===== config.mk =====
export PLATFORM = ihp-sg13g2
export DESIGN_NAME = ones_pattern_gen_flat
export DESIGN_NICKNAME = d
export VERILOG_FILES = /design/src/rtl/ones_pattern_gen_pkg.sv /design/src/rtl/ones_pattern_gen_if.sv /design/src/rtl/ones_pattern_gen_next.sv /design/src/rtl/ones_pattern_gen.sv /design/src/flat_wrapper.sv
export SDC_FILE = /design/constraint.sdc
export NUM_CORES = 1
export LEC_CHECK = 0
export BUFFER_PORTS_ARGS = -buffer_cell sg13g2_buf_2
export CORE_MARGIN = 20
export CORE_UTILIZATION = 57
export DETAILED_ROUTE_END_ITERATION = 10
export PLACE_DENSITY = 0.79
export SKIP_LAST_GASP = 1
export SYNTH_ARGS = -nofsm -noshare
export SYNTH_HDL_FRONTEND = slang
export SYNTH_SLANG_ARGS = --single-unit
export TNS_END_PERCENT = 1

===== constraint.sdc =====
create_clock -name clk -period 1.4 [get_ports clk]
set_clock_uncertainty 0.2 [all_clocks]
set_input_delay 0.21 -clock clk [delete_from_list [all_inputs] [get_ports clk]]
set_output_delay 0.21 -clock clk [all_outputs]
set_load 0.005 [all_outputs]

===== src/rtl/ones_pattern_gen_pkg.sv =====
// Shared definitions for the ones-pattern generator: FSM encodings, default
// sizes, the low-ones mask builder and a popcount helper for the checker.
package opg_pkg;

    localparam int OPG_WIDTH = 8;
    localparam int OPG_CNT_W = 4;
    localparam int OPG_IDX_W = 8;
    // Helper functions work on this fixed width; callers slice down to WIDTH.
    localparam int OPG_MAX_W = 64;

    typedef logic [1:0] opg_state_t;

    localparam opg_state_t ST_IDLE = 2'd0;
    localparam opg_state_t ST_EMIT = 2'd1;
    localparam opg_state_t ST_FIN  = 2'd2;

    function automatic logic [OPG_MAX_W-1:0] opg_low_mask(input logic [7:0] k);
        logic [OPG_MAX_W-1:0] m;
        m = '0;
        for (int i = 0; i < OPG_MAX_W; i++) begin
            m[i] = (i < int'(k));
        end
        return m;
    endfunction

    function automatic logic [7:0] opg_popcount(input logic [OPG_MAX_W-1:0] v);
        logic [7:0] n;
        n = 8'd0;
        for (int i = 0; i < OPG_MAX_W; i++) begin
            n = n + {7'd0, v[i]};
        end
        return n;
    endfunction

endpackage


===== src/rtl/ones_pattern_gen_if.sv =====
// Pattern stream bundle: data word, its ordinal and the valid/ready pair.
interface ones_pattern_gen_if #(
    parameter int WIDTH = 8,
    parameter int IDX_W = 8
);
    logic [WIDTH-1:0] dat_out;
    logic             dat_valid;
    logic             dat_ready;
    logic [IDX_W-1:0] word_idx;

    modport master (
        output dat_out,
        output dat_valid,
        output word_idx,
        input  dat_ready
    );

    modport slave (
        input  dat_out,
        input  dat_valid,
        input  word_idx,
        output dat_ready
    );
endinterface


===== src/rtl/ones_pattern_gen_next.sv =====
// Combinational successor: next larger word with the same number of set bits,
// built from lowest-set-bit isolate, ripple add and a trailing-zero shift.
module opg_next_pattern #(
    parameter int WIDTH = 8
) (
    input  logic [WIDTH-1:0] cur,
    output logic [WIDTH-1:0] nxt
);

    logic [WIDTH-1:0] low_s;
    logic [WIDTH-1:0] ripple_s;
    logic [WIDTH-1:0] tail_s;
    logic [WIDTH-1:0] shifted_s;

    // low_s is one-hot, so OR-ing each masked candidate shift selects tail >> ctz
    always_comb begin
        low_s     = cur & (~cur + {{(WIDTH-1){1'b0}}, 1'b1});
        ripple_s  = cur + low_s;
        tail_s    = (ripple_s ^ cur) >> 2;
        shifted_s = '0;
        for (int i = 0; i < WIDTH; i++) begin
            shifted_s = shifted_s | ((tail_s >> i) & {WIDTH{low_s[i]}});
        end
        nxt = ripple_s | shifted_s;
    end

endmodule


===== src/rtl/ones_pattern_gen.sv =====
// Streams every WIDTH-bit word with exactly k ones in ascending order.
// Optional popcount self-check on each handshake: define ONES_PATTERN_CHECK_EN.
module ones_pattern_gen
    import opg_pkg::*;
#(
    parameter int WIDTH = OPG_WIDTH,
    parameter int CNT_W = OPG_CNT_W,
    parameter int IDX_W = OPG_IDX_W
) (
    input  logic                     clk,
    input  logic                     rst_n,
    input  logic                     start,
    input  logic [CNT_W-1:0]         count_in,
    input  logic                     abort,
    ones_pattern_gen_if.master       dat,
    output logic                     busy,
    output logic                     done,
    output logic                     bad_cnt,
    output logic                     chk_err
);

    localparam logic [CNT_W-1:0] WIDTH_K = CNT_W'(WIDTH);

    opg_state_t        state_q, state_d;
    logic [WIDTH-1:0]  cur_q, cur_d;
    logic [WIDTH-1:0]  last_q, last_d;
    logic [IDX_W-1:0]  idx_q, idx_d;
    logic              valid_q, valid_d;
    logic              busy_q, busy_d;
    logic              done_q, done_d;
    logic              bad_q, bad_d;

    logic [WIDTH-1:0]     nxt_s;
    logic [WIDTH-1:0]     first_s;
    logic [WIDTH-1:0]     last_s;
    logic [OPG_MAX_W-1:0] low_full_s;
    logic [OPG_MAX_W-1:0] keep_full_s;
    logic                 k_bad_s;
    logic                 hs_s;

    opg_next_pattern #(.WIDTH(WIDTH)) u_next (
        .cur (cur_q),
        .nxt (nxt_s)
    );

    // First word has the k low bits set; last word has the k high bits set.
    always_comb begin
        k_bad_s     = (count_in > WIDTH_K);
        low_full_s  = opg_low_mask(8'(count_in));
        keep_full_s = opg_low_mask(8'(WIDTH_K - count_in));
        first_s     = low_full_s[WIDTH-1:0];
        last_s      = ~keep_full_s[WIDTH-1:0];
        hs_s        = valid_q & dat.dat_ready;
    end

    // Enumeration FSM; abort outranks a same-cycle handshake.
    always_comb begin
        state_d = state_q;
        cur_d   = cur_q;
        last_d  = last_q;
        idx_d   = idx_q;
        done_d  = 1'b0;
        bad_d   = 1'b0;
        case (state_q)
            ST_IDLE: begin
                if (start) begin
                    if (k_bad_s) begin
                        state_d = ST_FIN;
                        done_d  = 1'b1;
                        bad_d   = 1'b1;
                    end else begin
                        state_d = ST_EMIT;
                        cur_d   = first_s;
                        last_d  = last_s;
                        idx_d   = '0;
                    end
                end else begin
                    state_d = ST_IDLE;
                end
            end
            ST_EMIT: begin
                if (abort) begin
                    state_d = ST_IDLE;
                    cur_d   = '0;
                    idx_d   = '0;
                end else if (hs_s) begin
                    if (cur_q == last_q) begin
                        state_d = ST_FIN;
                        done_d  = 1'b1;
                        cur_d   = '0;
                        idx_d   = '0;
                    end else begin
                        cur_d   = nxt_s;
                        idx_d   = idx_q + IDX_W'(1);
                    end
                end else begin
                    state_d = ST_EMIT;
                end
            end
            ST_FIN: begin
                state_d = ST_IDLE;
            end
            default: begin
                state_d = ST_IDLE;
                cur_d   = '0;
                idx_d   = '0;
            end
        endcase
        valid_d = (state_d == ST_EMIT);
        busy_d  = (state_d == ST_EMIT);
    end

    // State and registered outputs.
    always_ff @(posedge clk or negedge rst_n) begin
        if (!rst_n) begin
            state_q <= ST_IDLE;
            cur_q   <= '0;
            last_q  <= '0;
            idx_q   <= '0;
            valid_q <= 1'b0;
            busy_q  <= 1'b0;
            done_q  <= 1'b0;
            bad_q   <= 1'b0;
        end else begin
            state_q <= state_d;
            cur_q   <= cur_d;
            last_q  <= last_d;
            idx_q   <= idx_d;
            valid_q <= valid_d;
            busy_q  <= busy_d;
            done_q  <= done_d;
            bad_q   <= bad_d;
        end
    end

`ifdef ONES_PATTERN_CHECK_EN
    logic [CNT_W-1:0] k_q, k_d;
    logic             chk_err_q, chk_err_d;
    logic [7:0]       pop_s;

    // Latch k at start and flag any handshaked word whose popcount differs.
    always_comb begin
        if ((state_q == ST_IDLE) && start) begin
            k_d = count_in;
        end else begin
            k_d = k_q;
        end
        pop_s     = opg_popcount(OPG_MAX_W'(cur_q));
        chk_err_d = chk_err_q | (hs_s & (pop_s != 8'(k_q)));
    end

    // Checker state; chk_err is sticky until reset.
    always_ff @(posedge clk or negedge rst_n) begin
        if (!rst_n) begin
            k_q       <= '0;
            chk_err_q <= 1'b0;
        end else begin
            k_q       <= k_d;
            chk_err_q <= chk_err_d;
        end
    end

    assign chk_err = chk_err_q;
`else
    assign chk_err = 1'b0;
`endif

    assign dat.dat_out   = cur_q;
    assign dat.dat_valid = valid_q;
    assign dat.word_idx  = idx_q;
    assign busy          = busy_q;
    assign done          = done_q;
    assign bad_cnt       = bad_q;

endmodule


===== src/flat_wrapper.sv =====
// flat-port wrapper written by rule: the top's interface ports become plain ports
module ones_pattern_gen_flat import opg_pkg::*;
#(
    parameter int WIDTH = OPG_WIDTH,
    parameter int CNT_W = OPG_CNT_W,
    parameter int IDX_W = OPG_IDX_W
)
  (clk, rst_n, start, count_in, abort, busy, done, bad_cnt, chk_err, dat_dat_out, dat_dat_valid, dat_word_idx, dat_dat_ready);
  ones_pattern_gen_if #(.WIDTH(WIDTH), .IDX_W(IDX_W)) dat_i ();
  input  logic clk;
  input  logic rst_n;
  input  logic start;
  input  logic [CNT_W-1:0] count_in;
  input  logic abort;
  output logic busy;
  output logic done;
  output logic bad_cnt;
  output logic chk_err;
  output wire logic [$bits(dat_i.dat_out)-1:0] dat_dat_out;
  output wire logic [$bits(dat_i.dat_valid)-1:0] dat_dat_valid;
  output wire logic [$bits(dat_i.word_idx)-1:0] dat_word_idx;
  input wire logic [$bits(dat_i.dat_ready)-1:0] dat_dat_ready;
  assign dat_dat_out = dat_i.dat_out;
  assign dat_dat_valid = dat_i.dat_valid;
  assign dat_word_idx = dat_i.word_idx;
  assign dat_i.dat_ready = dat_dat_ready;
  ones_pattern_gen #(.WIDTH(WIDTH), .CNT_W(CNT_W), .IDX_W(IDX_W)) u_core (.clk(clk), .rst_n(rst_n), .start(start), .count_in(count_in), .abort(abort), .dat(dat_i), .busy(busy), .done(done), .bad_cnt(bad_cnt), .chk_err(chk_err));
endmodule

**Word level (Yosys, flattened, before mapping)**

Cells that the tools add are included.

- Equality and inequality tests: 7
- Mux-type cells: 25
- Bitwise logic cells: 19
- $add $sub $neg: 4
- Order comparisons: 17
- Reductions and logical operators: 3

Operators with widths:

| kind | number |
|---|---|
| $mux 8 | 10 |
| $or 8x8->8 | 6 |
| $pmux 8 s3 | 2 |
| $lt 3x8->1 const A | 4 |
| $add 8x1->8 const B | 2 |
| $lt 1x8->1 const A | 2 |
| $lt 2x8->1 const A | 2 |
| $lt 3x4->1 const A | 4 |
| $not 8->8 | 2 |
| $mux 2 | 5 |
| $add 8x8->8 | 1 |
| $and 1x8->8 | 1 |
| $and 2x8->8 | 1 |
| $and 3x8->8 | 1 |
| $and 4x8->8 | 1 |
| $and 5x8->8 | 1 |
| $and 6x8->8 | 1 |
| $and 8x8->8 | 1 |
| $eq 8x8->1 | 1 |
| $lt 1x4->1 const A | 2 |
| $lt 2x4->1 const A | 2 |
| $xor 8x8->8 | 1 |
| $mux 1 | 6 |
| $sub 4x4->5 const A | 1 |
| other kinds (12) | 15 |

- Output and inout bits: 21
- Input bits: 9
- Bits in registers: 29
- Logic and storage cells: 82

**Longest topological paths before layout**

- Word-level depth: 16
- Mapped depth: 9
- Depth with buffers taken out: 6

**Cells and area by module**

Synthesis repeated with hierarchy kept, for this count alone.

- Cells, all modules: 219
- Area, all modules: 3,301.8 µm²

Modules (own cells, without submodules):

| module | seq. area each (µm²) | cells each | area an instance (µm²) | times used |
|---|---|---|---|---|
| ones_pattern_gen | 1,322.7 | 151 | 2,579.7 | 1 |
| opg_next_pattern | 0.0 | 68 | 722.1 | 1 |

**Worst setup path before layout**

OpenSTA, ideal clock, no wires.

- Path kind: flip-flop to flip-flop
- Start point: register u_core.cur_q[4], in the netlist u_core.dat.dat_out[4]
- End point: register u_core.cur_q[0], in the netlist u_core.dat.dat_out[0]
- Arrival: 984 ps
- Buffers on the path: 3
- Path slack: 94 ps
- Stages on the path, launching flop included: 9
- Required time: 1,078 ps
- Period minus slack after synthesis: 1,306 ps
- Library setup time: 122 ps
- Path through: dfrbpq_1 -> buf_8 -> xnor2_1 -> nand4_1 -> o21ai_1 -> buf_4 -> buf_8 -> o21ai_1 -> mux2_1

- Word-level cells in the longest chain between the ends: 15
- Elaborated cells on any way between the ends: 19
- Classes of those cells: add/sub: 2; eq/ne: 1; mux: 4; bitwise: 12

RTL lines:

| what | RTL line | source |
|---|---|---|
| start: declaration | ones_pattern_gen.sv:25 | `logic [WIDTH-1:0] cur_q, cur_d;` |
| start signal: assignment | ones_pattern_gen.sv:126 | `cur_q <= cur_d;` |
| $not 8->8 | ones_pattern_gen_next.sv:17 | `low_s = cur & (~cur + {{(WIDTH-1){1'b0}}, 1'b1});` |
| $add 8x1->8 | ones_pattern_gen_next.sv:17 |  |
| $and 8x8->8 | ones_pattern_gen_next.sv:17 |  |
| $add 8x8->8 | ones_pattern_gen_next.sv:18 | `ripple_s = cur + low_s;` |
| $xor 8x8->8 | ones_pattern_gen_next.sv:19 | `tail_s = (ripple_s ^ cur) >> 2;` |
| $and 4x8->8 | ones_pattern_gen_next.sv:22 | `shifted_s = shifted_s \| ((tail_s >> i) & {WIDTH{low_s[i]}});` |
| $or 8x8->8 (4 in a row) | ones_pattern_gen_next.sv:22 |  |
| $or 8x8->8 | ones_pattern_gen_next.sv:24 | `nxt = ripple_s \| shifted_s;` |
| $mux 8 (*) | ones_pattern_gen.sv:87 | `if (cur_q == last_q) begin` |
| $mux 8 (*) | ones_pattern_gen.sv:86 | `end else if (hs_s) begin` |
| $mux 8 (*) | ones_pattern_gen.sv:82 | `if (abort) begin` |
| $pmux 8 s3 (*) | ones_pattern_gen.sv:64 | `case (state_q)` |

Mark *: on every way between the ends. The rest lies on a longest branch, timed or not. The select of a mux whose other input is x is not followed.
A chain may end at the register's enable or synchronous reset.

**Final worst setup path**

- Start point: register u_core.cur_q[0], in the netlist u_core.dat.dat_out[0]
- End point: register u_core.cur_q[7], in the netlist u_core.dat.dat_out[7]

- Word-level cells in the longest chain between the ends: 14
- Elaborated cells on any way between the ends: 21
- Classes of those cells: add/sub: 2; eq/ne: 1; mux: 4; bitwise: 14

RTL lines:

| what | RTL line |
|---|---|
| $not 8->8 | ones_pattern_gen_next.sv:17 |
| $add 8x1->8 | ones_pattern_gen_next.sv:17 |
| $and 8x8->8 | ones_pattern_gen_next.sv:17 |
| $and 6x8->8 or $and 5x8->8 (tied branches) | ones_pattern_gen_next.sv:22 |
| $or 8x8->8 (5 in a row) | ones_pattern_gen_next.sv:22 |
| $or 8x8->8 | ones_pattern_gen_next.sv:24 |
| $mux 8 (*) | ones_pattern_gen.sv:87 |
| $mux 8 (*) | ones_pattern_gen.sv:86 |
| $mux 8 (*) | ones_pattern_gen.sv:82 |
| $pmux 8 s3 (*) | ones_pattern_gen.sv:64 |

Marks and branches as above.

==> summary.md <==
| Metric | Value |
|---|---|
| H-tree levels | `2` |
| Worst path cell trace | `buf_1 > or2_1 > nor4_1 > a221oi_1 > nand2b_1 > a22oi_1 > nand3_1` |
| Initial core utilization | `0.6127` |
| Max-fanout violation count | `0` |
| WP buf/inv | `1` |
| Post-synthesis sequential area ratio | `0.3939` |
| Worst-margin pin slew | `0.2238 ns` |
| R2r setup slk | `-0.03 ns` |
| Avg Cell Area, Syn | `14.05 um2` |
| Share of layout cells above drive strength 1 | `0.1688` |
| Clock transition at path regs | `0.05 ns` |
| Setup TNS | `-0.02697 ns` |
| Crit path DAT | `1.30 ns` |
| Pin count of the biggest net entering global routing | `9` |
| Rel. slew slack | `0.9108` |
| Commonest cells in the netlist | `o21ai_1, dfrbpq_1, nand2_1` |
| Status | `finished, violations left` |
| Area delta synth->final | `15.45%` |
| # DRC | `0` |
| Synth top area share | `0.3939` |
| First-pass iteration count of the detailed router | `4` |
| Peak supply drop | `0.007461 V` |
| CTS Buf Count | `5` |
| Clk sinks | `27` |
| Top delay family on crit path | `simple AND/OR/NAND/NOR gates` |
| Critical R2R Capture | `u_core.dat.dat_out[7]` |
| Worst stage delay on the critical path | `0.19 ns` |
| Main synth FF type | `dfrbpq_1` |
| Post-DP HPWL | `5672 um` |
| Num rows | `19` |
| Top post-synthesis cells by area | `dfrbpq_1, o21ai_1, a21oi_1, nand2_1, a22oi_1` |
| CTS Root Cell | `buf_4` |
| Worst reg2reg path depth | `7` |
| PortBufs | `28` |
| Gr usage total | `0.07206` |
| Synth Warn # | `1` |
| Unrepaired setup endpoints after global routing | `true` |
| Fill cells | `282` |
| Static Leak | `0.1186 uW` |
| # IOs | `30` |
| Final Hold Vio Count | `0` |
| Number of antenna violations at the first check in global routing | `0` |
| DP Area | `3756 um2` |
| Die Height | `116.8 um` |
| Clk Latency, worst-skew pair | `0.20 ns` |
| Violated checks | `negative setup slack` |
| Core area | `5481 um2` |
| Critical-path cell with the highest stage delay | `dfrbpq_1` |
| Worst slack, placed | `-0.004830 ns` |
| CTS tree | `built` |
| Critical Path RT | `1.28 ns` |
| Vias per cell | `6.162` |
| WL/cell | `22.92 um` |
| Worst Hold Path Cells | `3` |
| Crit Path Class | `reg2reg` |
| Cell taking the most area after synthesis | `dfrbpq_1` |
| Multi-input logic area | `1727 um2` |
| Vias in the first global route | `1,819` |
| Register area | `1330 um2` |
| Pwr Density | `673.2 nW/um2` |
| Critical Path Fanout Max | `6` |
| Final WS setup | `-0.02697 ns` |
| Max cap viols | `0` |
| Startpoint Class | `register` |
| Most numerous cell in the Yosys netlist | `o21ai_1` |
| Critical Path End Type | `register` |
| Die Area | `13,630 um2` |
| Hold path startpoint | `count_in[3]` |
| Fin crit period | `1.427 ns` |
| Final setup fails | `1` |
| Synth unique cells | `32` |
| Syn nets | `248` |
| Gpl congestion | `0.5070` |
| Worst hold slack | `0.02125 ns` |
| Hold crit path type | `in2reg` |
| Die Width | `116.8 um` |
| Max-slew violations | `0` |
| RR Startpoint | `u_core.dat.dat_out[0]` |
| Via count | `1,898` |
| Final ANT Viol Nets | `0` |
| Hold worst-path end | `u_core.last_q[0]` |
| Synthesized instance count | `239` |
| Fin crit share | `1.019` |
| N_taps | `0` |
| Final #Nets | `318` |
| Fmax | `0.7008 GHz` |
| Initial DRC Count | `96` |
| Gr ovfl total | `0` |
| Post-Syn Area | `3358 um2` |
| Design Area, Final | `3877 um2` |
| Yosys reg bits | `27` |
| First-pass GRT wire length | `11,200 um` |
| Inserted Diodes | `0` |
| Wirelength, routed | `7058 um` |
| Clock buffer depth | `2` |
## worst max-delay path by stage
stage	from	end	slack [ns]	cells after the start
after floorplan	u_core.dat.dat_out[4]	u_core.dat.dat_out[0]	0.09	8
after global placement	count_in[2]	u_core.dat.word_idx[4]	0.02	8
after detailed placement	u_core.last_q[2]	u_core.dat.dat_out[0]	-0.005	6
after CTS	u_core.dat.dat_out[0]	u_core.dat.dat_out[7]	-0.02	7
after global routing	u_core.dat.dat_out[3]	u_core.dat.word_idx[4]	-0.12	7
final	u_core.dat.dat_out[0]	u_core.dat.dat_out[7]	-0.03	7
## layout make-up
type | instances | share of cell area
clock inverters | 1 | 0.001404
inverters | 14 | 0.01965
repair buffers | 81 | 0.1699
flip-flops and latches | 27 | 0.3430
multi-input cells | 179 | 0.4455
tie cells | 1 | 0.001872
clock buffers | 5 | 0.01872
## sequential cells by signal (all words and copies together), names as in the netlist
name and cells:
u_core.bad_cnt 1, u_core.dat.dat_out 8, u_core.dat.dat_valid 1, u_core.dat.word_idx 8
u_core.done 1, u_core.last_q 8
## cells in the final DEF, fill, tap and decap left out
master	instances
a21oi_2	1
or3_1	2
or2_1	5
nor2b_1	4
nand2b_1	6
a221oi_1	1
and4_1	2
a21oi_1	22
mux2_1	1
nor3_1	8
nand4_1	6
buf_4	5
a22oi_1	12
nand2_1	25
and2_1	9
buf_2	39
nor3_2	1
and3_1	1
tielo	1
a21o_1	7
o21ai_1	35
nor4_1	1
xor2_1	1
buf_1	42
dfrbpq_2	4
nor2_1	11
xnor2_1	8
inv_1	15
dfrbpq_1	23
nand3b_1	2
nand3_1	6
nor2_2	2
## worst register-to-register path, stage delays in order (launching register included)
cell and delay (ns):
dfrbpq_1 0.19, buf_1 0.13, or2_1 0.14, nor4_1 0.19
a221oi_1 0.12, nand2b_1 0.14, a22oi_1 0.11, nand3_1 0.09
## power by group
| group | internal (uW) | total (uW) | switching [uW] |
|---|---|---|---|
| Combinational | 417 | 1000 | 583 |
| Clock | 134 | 296 | 161 |
| Sequential | 1240 | 1310 | 72.3 |
| Total | 1790 | 2610 | 817 |
## cells by family after synthesis
family / share of synthesized area
AO/OA/AOI/OAI: 0.2279
XOR/XNOR: 0.03890
buffers and inverters: 0.08969
flip-flops: 0.3939
multiplexers: 0.005403
other: 0.002161
AND/OR/NAND/NOR: 0.2421
## per-stage QoR
step,std cells,utilization,power [uW]
2_1_floorplan,239,-,1991
3_5_place_dp,298,0.6852,2291
6_report,308,0.7074,2610
4_1_cts,304,0.6998,2580
5_1_grt,308,0.7074,2759
3_3_place_gp,298,0.6852,2269
## what timing repair did
| item | CTS | global route |
|---|---|---|
| gates cloned | 0 | 0 |
| endpoints found under the setup margin | 4 | 17 |
| pin swaps | 2 | 7 |
| setup buffers | 0 | 4 |
| hold buffers | 0 | 0 |
| resized for setup | 1 | 6 |
## per-layer routing
layer	vias up	wire (um)	GRT usage
Metal1	988	-	-
Metal2	855	3842	0.1945
Metal3	55	3002	0.1053
Metal4	0	213	0
Metal5	-	0	0
Power figures use the tool's default switching activity.
